==> src/rtl/mux_pkg.sv <==
// rtl/mux_pkg.sv - shared mode encodings and default sizes for the arbitrated mux
package mux_pkg;

    localparam int   MUX_DEFAULT_WIDTH    = 4;
    localparam int   MUX_DEFAULT_CHANNELS = 8;

    localparam logic MUX_MODE_FIXED = 1'b0;
    localparam logic MUX_MODE_RR    = 1'b1;

endpackage

==> src/rtl/rr_arbiter.sv <==
// rtl/rr_arbiter.sv - combinational round-robin grant search starting at ptr
module rr_arbiter #(
    parameter  int CHANNELS = 8,
    localparam int SEL_W    = (CHANNELS > 1) ? $clog2(CHANNELS) : 1
) (
    input  logic [CHANNELS-1:0] req,
    input  logic [SEL_W-1:0]    ptr,
    input  logic                en,
    output logic [CHANNELS-1:0] grant,
    output logic [SEL_W-1:0]    grant_idx
);

    logic found;

    // Two ascending passes: channels at or above ptr win first, then the wrapped ones below it.
    always_comb begin
        grant     = '0;
        grant_idx = '0;
        found     = 1'b0;
        for (int k = 0; k < CHANNELS; k++) begin
            if (en && !found && (int'(ptr) <= k) && req[k]) begin
                found     = 1'b1;
                grant[k]  = 1'b1;
                grant_idx = SEL_W'(k);
            end
        end
        for (int k = 0; k < CHANNELS; k++) begin
            if (en && !found && (int'(ptr) > k) && req[k]) begin
                found     = 1'b1;
                grant[k]  = 1'b1;
                grant_idx = SEL_W'(k);
            end
        end
    end

endmodule

==> src/rtl/mux_rr_arb.sv <==
// rtl/mux_rr_arb.sv - fixed-select / round-robin channel mux with a one-beat output register
module mux_rr_arb
    import mux_pkg::*;
#(
    parameter  int WIDTH    = MUX_DEFAULT_WIDTH,
    parameter  int CHANNELS = MUX_DEFAULT_CHANNELS,
    localparam int SEL_W    = (CHANNELS > 1) ? $clog2(CHANNELS) : 1
) (
    input  logic                      clk,
    input  logic                      rst,
    input  logic [CHANNELS*WIDTH-1:0] in_data,
    input  logic [CHANNELS-1:0]       in_valid,
    output logic [CHANNELS-1:0]       in_ready,
    input  logic                      mode,
    input  logic [SEL_W-1:0]          sel,
    output logic [WIDTH-1:0]          out_data,
    output logic [SEL_W-1:0]          out_chan,
    output logic                      out_valid,
    input  logic                      out_ready
);

    logic                load_en;
    logic                rr_en;
    logic                any_grant;
    logic [CHANNELS-1:0] rr_grant;
    logic [CHANNELS-1:0] fixed_grant;
    logic [CHANNELS-1:0] grant;
    logic [SEL_W-1:0]    rr_idx;
    logic [SEL_W-1:0]    grant_idx;
    logic [SEL_W-1:0]    rr_ptr;
    logic [SEL_W-1:0]    ptr_next;
    logic [WIDTH-1:0]    grant_data;

    assign load_en = !out_valid || out_ready;
    assign rr_en   = !rst && load_en && (mode == MUX_MODE_RR);

    rr_arbiter #(
        .CHANNELS (CHANNELS)
    ) u_rr_arbiter (
        .req       (in_valid),
        .ptr       (rr_ptr),
        .en        (rr_en),
        .grant     (rr_grant),
        .grant_idx (rr_idx)
    );

    // An out-of-range sel matches no channel, so it can never grant.
    always_comb begin
        fixed_grant = '0;
        for (int k = 0; k < CHANNELS; k++) begin
            fixed_grant[k] = !rst && load_en && (mode == MUX_MODE_FIXED)
                             && (int'(sel) == k) && in_valid[k];
        end
    end

    assign grant     = rr_grant | fixed_grant;
    assign any_grant = |grant;
    assign grant_idx = (mode == MUX_MODE_RR) ? rr_idx : sel;
    assign in_ready  = grant;

    always_comb begin
        grant_data = '0;
        for (int k = 0; k < CHANNELS; k++) begin
            if (grant[k]) begin
                grant_data = grant_data | in_data[k*WIDTH +: WIDTH];
            end
        end
    end

    always_comb begin
        ptr_next = grant_idx + SEL_W'(1);
        if (int'(grant_idx) == CHANNELS - 1) begin
            ptr_next = '0;
        end
    end

    always_ff @(posedge clk or posedge rst) begin
        if (rst) begin
            out_valid <= 1'b0;
            out_data  <= '0;
            out_chan  <= '0;
            rr_ptr    <= '0;
        end else begin
            if (load_en) begin
                out_valid <= any_grant;
                if (any_grant) begin
                    out_data <= grant_data;
                    out_chan <= grant_idx;
                end
            end
            if (any_grant && (mode == MUX_MODE_RR)) begin
                rr_ptr <= ptr_next;
            end
        end
    end

endmodule

==> config.mk <==
export PLATFORM = ihp-sg13g2
export DESIGN_NAME = mux_rr_arb
export DESIGN_NICKNAME = d
export VERILOG_FILES = /design/src/rtl/mux_pkg.sv /design/src/rtl/rr_arbiter.sv /design/src/rtl/mux_rr_arb.sv
export SDC_FILE = /design/constraint.sdc
export NUM_CORES = 1
export LEC_CHECK = 0
export BUFFER_PORTS_ARGS = -buffer_cell sg13g2_buf_2
export CAP_MARGIN = 20
export CORE_MARGIN = 20
export CORE_UTILIZATION = 50
export DETAILED_ROUTE_END_ITERATION = 12
export GPL_ROUTABILITY_DRIVEN = 0
export PLACE_DENSITY = 0.86
export RECOVER_POWER = 100
export SLEW_MARGIN = 20
export SYNTH_ARGS = -nofsm -noshare
export SYNTH_HDL_FRONTEND = slang
export SYNTH_SLANG_ARGS = --single-unit
==> constraint.sdc <==
create_clock -name clk -period 2.26 [get_ports clk]
set_input_delay 0.452 -clock clk [delete_from_list [all_inputs] [get_ports clk]]
set_output_delay 0.452 -clock clk [all_outputs]
set_load 0.005 [all_outputs]
==> impl_metrics.json, run 1 <==
{
  "avgSynthCellArea_um2": 12.8,
  "cts_root_buf": "buf_2",
  "hpwl_mm": 5.74,
  "drive_above_1_share": 0.236,
  "slew_headroom": 0.882,
  "fmaxAchievable_mhz": 490,
  "hp-class": "reg -> reg",
  "cts_made_buffers": 3,
  "areaGrowthSynthToFinish_pct": 23.3,
  "worst_pin_slew_ps": 295,
  "post-place-ws_ps": 168,
  "metal2Wirelength_mm": 3.56,
  "cp-end-kind": "output port",
  "drv_slew": 0,
  "grt_pass1_wl_mm": 10.0,
  "cts_setup_buffers": 0,
  "drc_errors": 0,
  "tritoncts": "done",
  "skew_ps": 2.36,
  "sw_frac_of_total": 0.338,
  "period_share": 0.903,
  "timing.final.hold_violations": 0,
  "yosysTopAreaCell": "dfrbpq_1",
  "die_w_um": 108,
  "wl_metal3_mm": 2.69,
  "grt_max_degree": 9,
  "yosys-top-cells-area": "dfrbpq_1, a221oi_1, nand3_1, a22oi_1, and2_1",
  "vias": 1601,
  "rsz0062_at_grt": "false",
  "cp.arrival_ps": 1590,
  "synth_nets": 227,
  "crit_chain": "buf_2 -> nor2b_2 -> nand2_2 -> buf_1 -> nor4_1 -> a22oi_1 -> a21oi_1 -> buf_1",
  "final_nets": 298,
  "grt_antenna_before_repair": 0,
  "final_util": 0.654,
  "synth.cell_area_mm2": 0.00231,
  "worst_slack_ps": 219,
  "grt.overflow.total": 0,
  "seq_area_frac_synth": 0.234,
  "p_leak_nw": 102,
  "core-area_mm2": 0.00435,
  "critPathTopFamily": "simple AND/OR/NAND/NOR gates",
  "ant_nets": 0,
  "h-tree-depth": 1,
  "cts_hold_buf": 0,
  "vdd_ir_drop_max_uv": 1450,
  "start_util": 0.531,
  "die_area_mm2": 0.0117,
  "slowest_delay_ps": 260,
  "clock_sinks": 11,
  "post_cts_resized": 0,
  "fin_crit_ps": 2040,
  "num_rows": 17,
  "path_buf_inv": 3,
  "power.internal_mw": 0.625,
  "synthFlopType": "dfrbpq_1",
  "drt-total-wl_mm": 6.55,
  "critPathMaxFanout": 6,
  "slowest_stage": "a21oi_1",
  "wl_metal4_um": 303,
  "setup-violations-final": 0,
  "yosysWarnings": 1,
  "num-fill-cells": 267,
  "taps": 0,
  "crit_path_start_kind": "input port",
  "viasPerCell": 6.40,
  "drtIter0Drc": 118,
  "wire_per_inst_um": 26.2,
  "synth_commonest_cells": "nand3_1, and2_1, a221oi_1, nor2_1",
  "clkLatencyLatePin_ps": 160,
  "yosysMostFrequentCell": "nand3_1",
  "port-buffer-count": 62,
  "dr.pass1.iters": 4,
  "setup_tns_ps": 0,
  "clkTransAtPathRegs_ps": 60,
  "synth-seq-cells": 11,
  "maxUsedRoutingLayer": "Metal4",
  "p_sw_mw": 0.319,
  "grt_pass1_vias": 1627,
  "chipHeight_um": 108,
  "max_cap_violations": 0,
  "pwr-share-comb": 0.471,
  "power_density_mw_per_mm2": 332,
  "cp_data_required_time_ps": 1810,
  "synth.distinct_cells": 34,
  "critPathMostFrequentCell": "buf_1",
  "io_pins": 63,
  "drv_fanout": 0,
  "status": "complete, no violations",
  "clock_path_buffers": 2,
  "clock_power_share": 0.068,
  "diodes": 0,
  "grt.total_usage": 0.0769,
  "critPathKind": "in -> out",
  "pwr-share-seq": 0.461,
  "synth_top_area_frac": 0.234,
  "synth_cells": 180
}
## power by group through the flow
stage | Clock (mW) | Sequential [mW] | Combinational, mW
3_5_place_dp | 0 | 0.443 | 0.461
2_1_floorplan | 0 | 0.423 | 0.342
3_3_place_gp | 0 | 0.442 | 0.452
6_report | 0.0641 | 0.435 | 0.445
5_1_grt | 0.0735 | 0.446 | 0.493
4_1_cts | 0.0660 | 0.438 | 0.463
## logic make-up (layout without fill, tap and decap cells)
kind of cell / Yosys count / count (layout) / share of synthesized area
buf+inv: 16 / 86 / 0.0629
xor+xnor: 2 / 2 / 0.0126
compound gates: 46 / 46 / 0.225
simple gates: 99 / 99 / 0.419
flops: 11 / 11 / 0.234
mux: 6 / 6 / 0.0472
## layer usage
metal / GRT usage / up-vias
Metal3: 0.115 / 65
Metal2: 0.204 / 712
Metal5: 0 / -
Metal1: - / 824
Metal4: 0 / 0
## cell usage in the layout, fill, tap and decap left out, types with 2 or more instances in the layout
cell type / instances
a21o_1: 3
a21oi_1: 12
a221oi_1: 12
a22oi_1: 11
and2_1: 14
and3_1: 2
buf_1: 23
buf_2: 50
dfrbpq_1: 11
inv_1: 12
mux2_1: 6
nand2_1: 10
nand2_2: 2
nand2b_1: 4
nand2b_2: 2
nand3_1: 14
nand4_1: 9
nor2_1: 12
nor2b_1: 8
nor3_1: 8
nor4_1: 4
nor4_2: 2
o21ai_1: 8
or2_1: 3
xnor2_1: 2
## registers in the layout, indices dropped and copies added (netlist names)
name and cells:
out_chan 3, rr_ptr 3, out_data 4, out_valid 1
## final cells by class
class / count / area [um2] / share of cell area
Clock buffer: 3 / 27.2 / 0.00957
Inverter: 11 / 59.9 / 0.0210
Timing Repair Buffer: 71 / 608 / 0.214
Clock inverter: 1 / 5.44 / 0.00191
Multi-Input combinational cell: 153 / 1610 / 0.564
Sequential cell: 11 / 539 / 0.189
## worst paths after layout
| check | startpoint | end | slack, ps | cells past startpoint |
|---|---|---|---|---|
| worst max-delay path | mode | in_ready[4] | 220 | 8 |
| worst min-delay path | out_chan[1]$_DFFE_PP0P_ | out_chan[1]$_DFFE_PP0P_ | 320 | 1 |
| worst max register to register | rr_ptr[2]$_DFFE_PP0P_ | rr_ptr[2]$_DFFE_PP0P_ | 330 | 9 |
| worst min register to register | out_chan[1]$_DFFE_PP0P_ | out_chan[1]$_DFFE_PP0P_ | 320 | 1 |
| max in group asynchronous | rst | out_valid$_DFFE_PP0P_ | 1380 | 3 |
| min in group asynchronous | rst | out_chan[1]$_DFFE_PP0P_ | 670 | 2 |
## through the flow
| stage | hold slack, ps | cell area [um2] | power [mW] | instances |
|---|---|---|---|---|
| detailed placement | 310 | 2860 | 0.904 | 246 |
| floorplan | 307 | 2310 | 0.765 | 180 |
| CTS | 326 | 2890 | 0.967 | 250 |
| finish | 324 | 2840 | 0.944 | 250 |
| global route | 343 | 2840 | 1.01 | 250 |
| global placement | 308 | 2860 | 0.894 | 246 |
(Power assumes the default switching activity.)
==> inputs of run 2 (changes only) <==
--- a/config.mk
+++ b/config.mk
@@ -12,7 +12,7 @@
 export DETAILED_ROUTE_END_ITERATION = 12
 export GPL_ROUTABILITY_DRIVEN = 0
 export PLACE_DENSITY = 0.86
-export RECOVER_POWER = 100
+export RECOVER_POWER = 25
 export SLEW_MARGIN = 20
 export SYNTH_ARGS = -nofsm -noshare
 export SYNTH_HDL_FRONTEND = slang
==> run 2 against run 1 <==
Effect of this change:
- power up 2.8%
- largest cell class unchanged
- die area unchanged
- global-route usage is the same
- critical path depth unchanged
- first-iteration DRC count increased by 1.7%
- sequential share of layout area shrank 0.29 points
- register-to-register slack improved by 100 ps
- core utilization grew 1.0 points
- count of clock-buffer cells in the layout did not move
- cell count did not move
- worst setup slack lost 23 ps
- largest power group unchanged
- flip-flop and latch count is the same
==> impl_metrics.json, run 2 (synthesis results as in run 1) <==
{
  "max_cap_violations": 0,
  "place_area_mm2": 0.00286,
  "chipHeight_um": 108,
  "p_leak_nw": 102,
  "crit_path_start_kind": "input port",
  "setup-violations-final": 0,
  "worst_pin_slew_ps": 294,
  "p_sw_mw": 0.329,
  "drc_errors": 0,
  "critPathMaxFanout": 6,
  "cp.arrival_ps": 1610,
  "hp-class": "reg -> reg",
  "cts_root_buf": "buf_2",
  "vdd_ir_drop_max_uv": 2500,
  "holdWs_ps": 330,
  "core-area_mm2": 0.00435,
  "grt_pass1_wl_mm": 10.0,
  "slew_headroom": 0.883,
  "grt_antenna_before_repair": 0,
  "largest-register": "out_data",
  "setup_tns_ps": 0,
  "cts_hold_buf": 0,
  "rsz0062_at_grt": "false",
  "die_w_um": 108,
  "dr.pass1.iters": 4,
  "period_share": 0.913,
  "cts_made_buffers": 3,
  "clock_path_buffers": 2,
  "cp-end-kind": "output port",
  "final_nets": 298,
  "grt_pass1_vias": 1627,
  "drtIter0Drc": 120,
  "grt.total_usage": 0.0769,
  "final_area_mm2": 0.00289,
  "pwr-share-seq": 0.450,
  "multi_input_area_mm2": 0.00162,
  "post-place-ws_ps": 168,
  "num_rows": 17,
  "num-fill-cells": 253,
  "taps": 0,
  "h-tree-depth": 1,
  "die_area_mm2": 0.0117,
  "drt-total-wl_mm": 6.57,
  "wire_per_inst_um": 26.3,
  "start_util": 0.531,
  "ant_nets": 0,
  "grt_max_degree": 9,
  "skew_ps": 5.02,
  "drv_fanout": 0,
  "drv_slew": 0,
  "status": "complete, no violations",
  "fin_crit_ps": 2060,
  "clkLatencyLatePin_ps": 160,
  "clock_power_share": 0.067,
  "clkTransAtPathRegs_ps": 60,
  "critPathKind": "in -> out",
  "regArea_um2": 539,
  "fmaxAchievable_mhz": 484,
  "timing.final.hold_violations": 0,
  "largest_reg_flops": 4,
  "worstHoldStart": "out_chan[0]$_DFFE_PP0P_",
  "hpwl_mm": 5.74,
  "grt.overflow.total": 0,
  "clock_sinks": 11,
  "vias": 1596,
  "port-buffer-count": 62,
  "power_density_mw_per_mm2": 336,
  "cts_setup_buffers": 0,
  "viasPerCell": 6.38,
  "pwr-share-comb": 0.483,
  "areaGrowthSynthToFinish_pct": 25.2,
  "power.internal_mw": 0.642,
  "io_pins": 63,
  "post_cts_resized": 0,
  "worst_slack_ps": 195,
  "mostFrequentLayoutCells": "buf_2, nand3_1, and2_1",
  "diodes": 0,
  "crit_path_start": "mode",
  "sw_frac_of_total": 0.339,
  "tritoncts": "done",
  "reg2reg_from": "rr_ptr[1]$_DFFE_PP0P_",
  "drive_above_1_share": 0.308,
  "fin_total_pwr_mw": 0.971,
  "cp_data_required_time_ps": 1810,
  "final_common_cell": "buf_2",
  "reg.largest.list": "out_data: 4 flops, out_chan: 3 flops, rr_ptr: 3 flops"
}
==> run 2: final timing paths <==
check	slack [ps]	depth (start not counted)	endpoint
setup / recovery	200	8	in_ready[4]
hold / removal	330	1	out_chan[0]$_DFFE_PP0P_
setup reg to reg	430	9	out_chan[2]$_DFFE_PP0P_
hold reg to reg	330	1	out_chan[0]$_DFFE_PP0P_
max in group asynchronous	1380	3	out_valid$_DFFE_PP0P_
min in group asynchronous	670	2	out_chan[1]$_DFFE_PP0P_
==> run 2: worst max-delay path: stages <==
cell and delay, ps:
buf_2 80, nor2b_2 150, nand2_2 120, buf_1 140
nor4_1 170, a22oi_1 90, a21oi_1 260, buf_2 150
==> run 2: final cells by class <==
cell class,instances,share of cell area
clock buffer,3,0.00942
clock inverter,1,0.00188
inverter,11,0.0207
multi-input combinational,153,0.562
sequential,11,0.187
timing repair buffer,71,0.219
==> run 2: per-stage QoR <==
step           utilization  instances
4_1_cts              0.665        250
3_3_place_gp         0.657        246
5_1_grt              0.664        250
2_1_floorplan            -        180
3_5_place_dp         0.657        246
6_report             0.664        250
==> run 2: power by group through the flow <==
stage	Clock (mW)	Sequential (mW)	Combinational (mW)
final	0.0655	0.437	0.469
after floorplan	0	0.423	0.342
after CTS	0.0660	0.438	0.463
after detailed placement	0	0.443	0.461
after global routing	0.0735	0.447	0.513
after global placement	0	0.442	0.452
==> run 2: per-layer routing <==
layer,wire length (um),GRT usage,vias up,part of all wire
Metal1,-,-,825,-
Metal2,3720,0.204,724,0.57
Metal3,2680,0.115,47,0.41
Metal4,174,0,0,0.026
Metal5,0,0,-,0
==> inputs of run 3 (changes only) <==
--- a/config.mk
+++ b/config.mk
@@ -5,13 +5,15 @@
 export SDC_FILE = /design/constraint.sdc
 export NUM_CORES = 1
 export LEC_CHECK = 0
+export ABC_CLOCK_PERIOD_IN_PS = 2260
 export BUFFER_PORTS_ARGS = -buffer_cell sg13g2_buf_2
 export CAP_MARGIN = 20
 export CORE_MARGIN = 20
-export CORE_UTILIZATION = 50
+export CORE_UTILIZATION = 51
+export CTS_BUF_LIST = sg13g2_buf_4 sg13g2_buf_8
 export DETAILED_ROUTE_END_ITERATION = 12
-export GPL_ROUTABILITY_DRIVEN = 0
-export PLACE_DENSITY = 0.86
+export GPL_ROUTABILITY_DRIVEN = 1
+export PLACE_DENSITY = 0.88
 export RECOVER_POWER = 25
 export SLEW_MARGIN = 20
 export SYNTH_ARGS = -nofsm -noshare
==> run 3 against run 2 <==
Effect of this change:
- non-clock buffer count increased by 1
- critical path depth unchanged
- flip-flop and latch count unchanged
- die area decreased by 1.2%
- maximum frequency increased by 0.59%
- routed wire length decreased by 0.91%
- core utilization increased by 1.3 points
- worst setup slack improved by 12 ps
- clock power increased by 35%
- largest cell class unchanged
- highest routed layer unchanged
==> impl_metrics.json, run 3 (synthesis results as in run 1) <==
{
  "status": "complete, no violations",
  "grt.total_usage": 0.0797,
  "areaGrowthSynthToFinish_pct": 25.9,
  "drv_fanout": 0,
  "port-buffer-count": 62,
  "largest_reg_flops": 4,
  "metal2Wirelength_mm": 3.01,
  "drtIter0Drc": 176,
  "vdd_ir_drop_max_uv": 2000,
  "wl_metal3_mm": 3.10,
  "reg.largest.list": "out_data: 4 flops, out_chan: 3 flops, rr_ptr: 3 flops",
  "h-tree-depth": 1,
  "slowest_delay_ps": 230,
  "fin_crit_ps": 2050,
  "die_w_um": 107,
  "critPathTopFamily": "simple AND/OR/NAND/NOR gates",
  "start_util": 0.538,
  "drv_slew": 0,
  "maxUsedRoutingLayer": "Metal4",
  "taps": 0,
  "wire_per_inst_um": 25.9,
  "drive_above_1_share": 0.303,
  "setup-violations-final": 0,
  "grt_antenna_before_repair": 0,
  "drc_errors": 0,
  "cts_hold_buf": 0,
  "largest-register": "out_data",
  "worst_pin_slew_ps": 344,
  "final_common_cell": "buf_2",
  "skew_ps": 1.51,
  "grt.overflow.total": 0,
  "tritoncts": "done",
  "cp_data_required_time_ps": 1810,
  "crit_path_start_kind": "input port",
  "grt_max_degree": 9,
  "clock_sinks": 11,
  "vias": 1635,
  "cp.arrival_ps": 1600,
  "hp-class": "reg -> reg",
  "ant_nets": 0,
  "cp-end-kind": "output port",
  "clock_path_buffers": 2,
  "grt_pass1_wl_mm": 10.1,
  "wl_metal4_um": 393,
  "slew_headroom": 0.863,
  "cts_setup_buffers": 0,
  "fin_total_pwr_mw": 0.984,
  "critPathMaxFanout": 7,
  "max_cap_violations": 0,
  "die_area_mm2": 0.0115,
  "drt-total-wl_mm": 6.51,
  "hpwl_mm": 5.62,
  "io_pins": 63,
  "power_density_mw_per_mm2": 339,
  "viasPerCell": 6.51,
  "fmaxAchievable_mhz": 487,
  "slowest_stage": "nor2b_1",
  "critPathMostFrequentCell": "buf_2",
  "cts_made_buffers": 3,
  "cts_root_buf": "buf_4",
  "dr.pass1.iters": 4,
  "path_buf_inv": 3,
  "final_nets": 299,
  "rsz0062_at_grt": "false",
  "p_leak_nw": 97.5,
  "setup_tns_ps": 0,
  "chipHeight_um": 107,
  "critPathKind": "in -> out",
  "num_rows": 17,
  "grt_pass1_vias": 1605,
  "crit_chain": "buf_2 -> nor2b_2 -> nand2_2 -> buf_1 -> nor3_2 -> a22oi_1 -> nor2b_1 -> buf_2",
  "mostFrequentLayoutCells": "buf_2, nand3_1, and2_1",
  "core-area_mm2": 0.00429,
  "timing.final.hold_violations": 0,
  "gp_congestion": 0.631,
  "diodes": 0,
  "clkLatencyLatePin_ps": 170,
  "post_cts_resized": 0,
  "period_share": 0.908,
  "clkTransAtPathRegs_ps": 40
}
## run 3: cell types whose count changed in the layout (fill, tap and decap cells not counted)
cell	delta
buf_1	+2
buf_2	-3
buf_4	+2
## run 3: worst register-to-register path, stage delays in order (launching register included)
cell	delay [ps]
dfrbpq_1	220
buf_1	120
nand2b_2	140
a221oi_1	260
nor3_2	120
nand2_2	50
nand3_1	210
nor4_2	310
and2_2	210
mux2_1	160
## run 3: area by class of cell
cell class / count / area [um2]
sequential: 11 / 539
fill: 251 / 1380
inverter: 11 / 59.9
timing repair buffer: 72 / 633
clock buffer: 3 / 43.5
clock inverter: 1 / 5.44
multi-input combinational: 153 / 1620
## run 3: layer usage
layer	track usage	vias to the layer above
Metal4	0.00479	0
Metal5	0	-
Metal3	0.132	69
Metal2	0.190	738
Metal1	-	828
## run 3: per-stage QoR
step | hold slack, ps | util | setup slack [ps] | std cells | area (um2)
floorplan | 307 | - | 458 | 180 | 2310
global placement | 314 | 0.667 | 243 | 247 | 2860
detailed placement | 313 | 0.667 | 219 | 247 | 2860
CTS | 323 | 0.678 | 244 | 251 | 2910
global route | 326 | 0.678 | 128 | 251 | 2900
finish | 319 | 0.678 | 208 | 251 | 2900
## run 3: path summary, 6_finish.rpt
path / cells after the start / slack [ps] / from / endpoint
min in group asynchronous: 2 / 630 / rst / out_data[2]$_DFFE_PP0P_
setup reg to reg: 9 / 340 / rr_ptr[0]$_DFFE_PP0P_ / out_chan[1]$_DFFE_PP0P_
max in group asynchronous: 3 / 1380 / rst / rr_ptr[2]$_DFFE_PP0P_
hold / removal: 1 / 320 / out_chan[2]$_DFFE_PP0P_ / out_chan[2]$_DFFE_PP0P_
hold reg to reg: 1 / 320 / out_chan[2]$_DFFE_PP0P_ / out_chan[2]$_DFFE_PP0P_
setup / recovery: 8 / 210 / mode / in_ready[7]
## run 3: power by group
group	switching, mW	internal, mW
clock network	0.0383	0.0500
logic	0.240	0.223
registers	0.0419	0.391
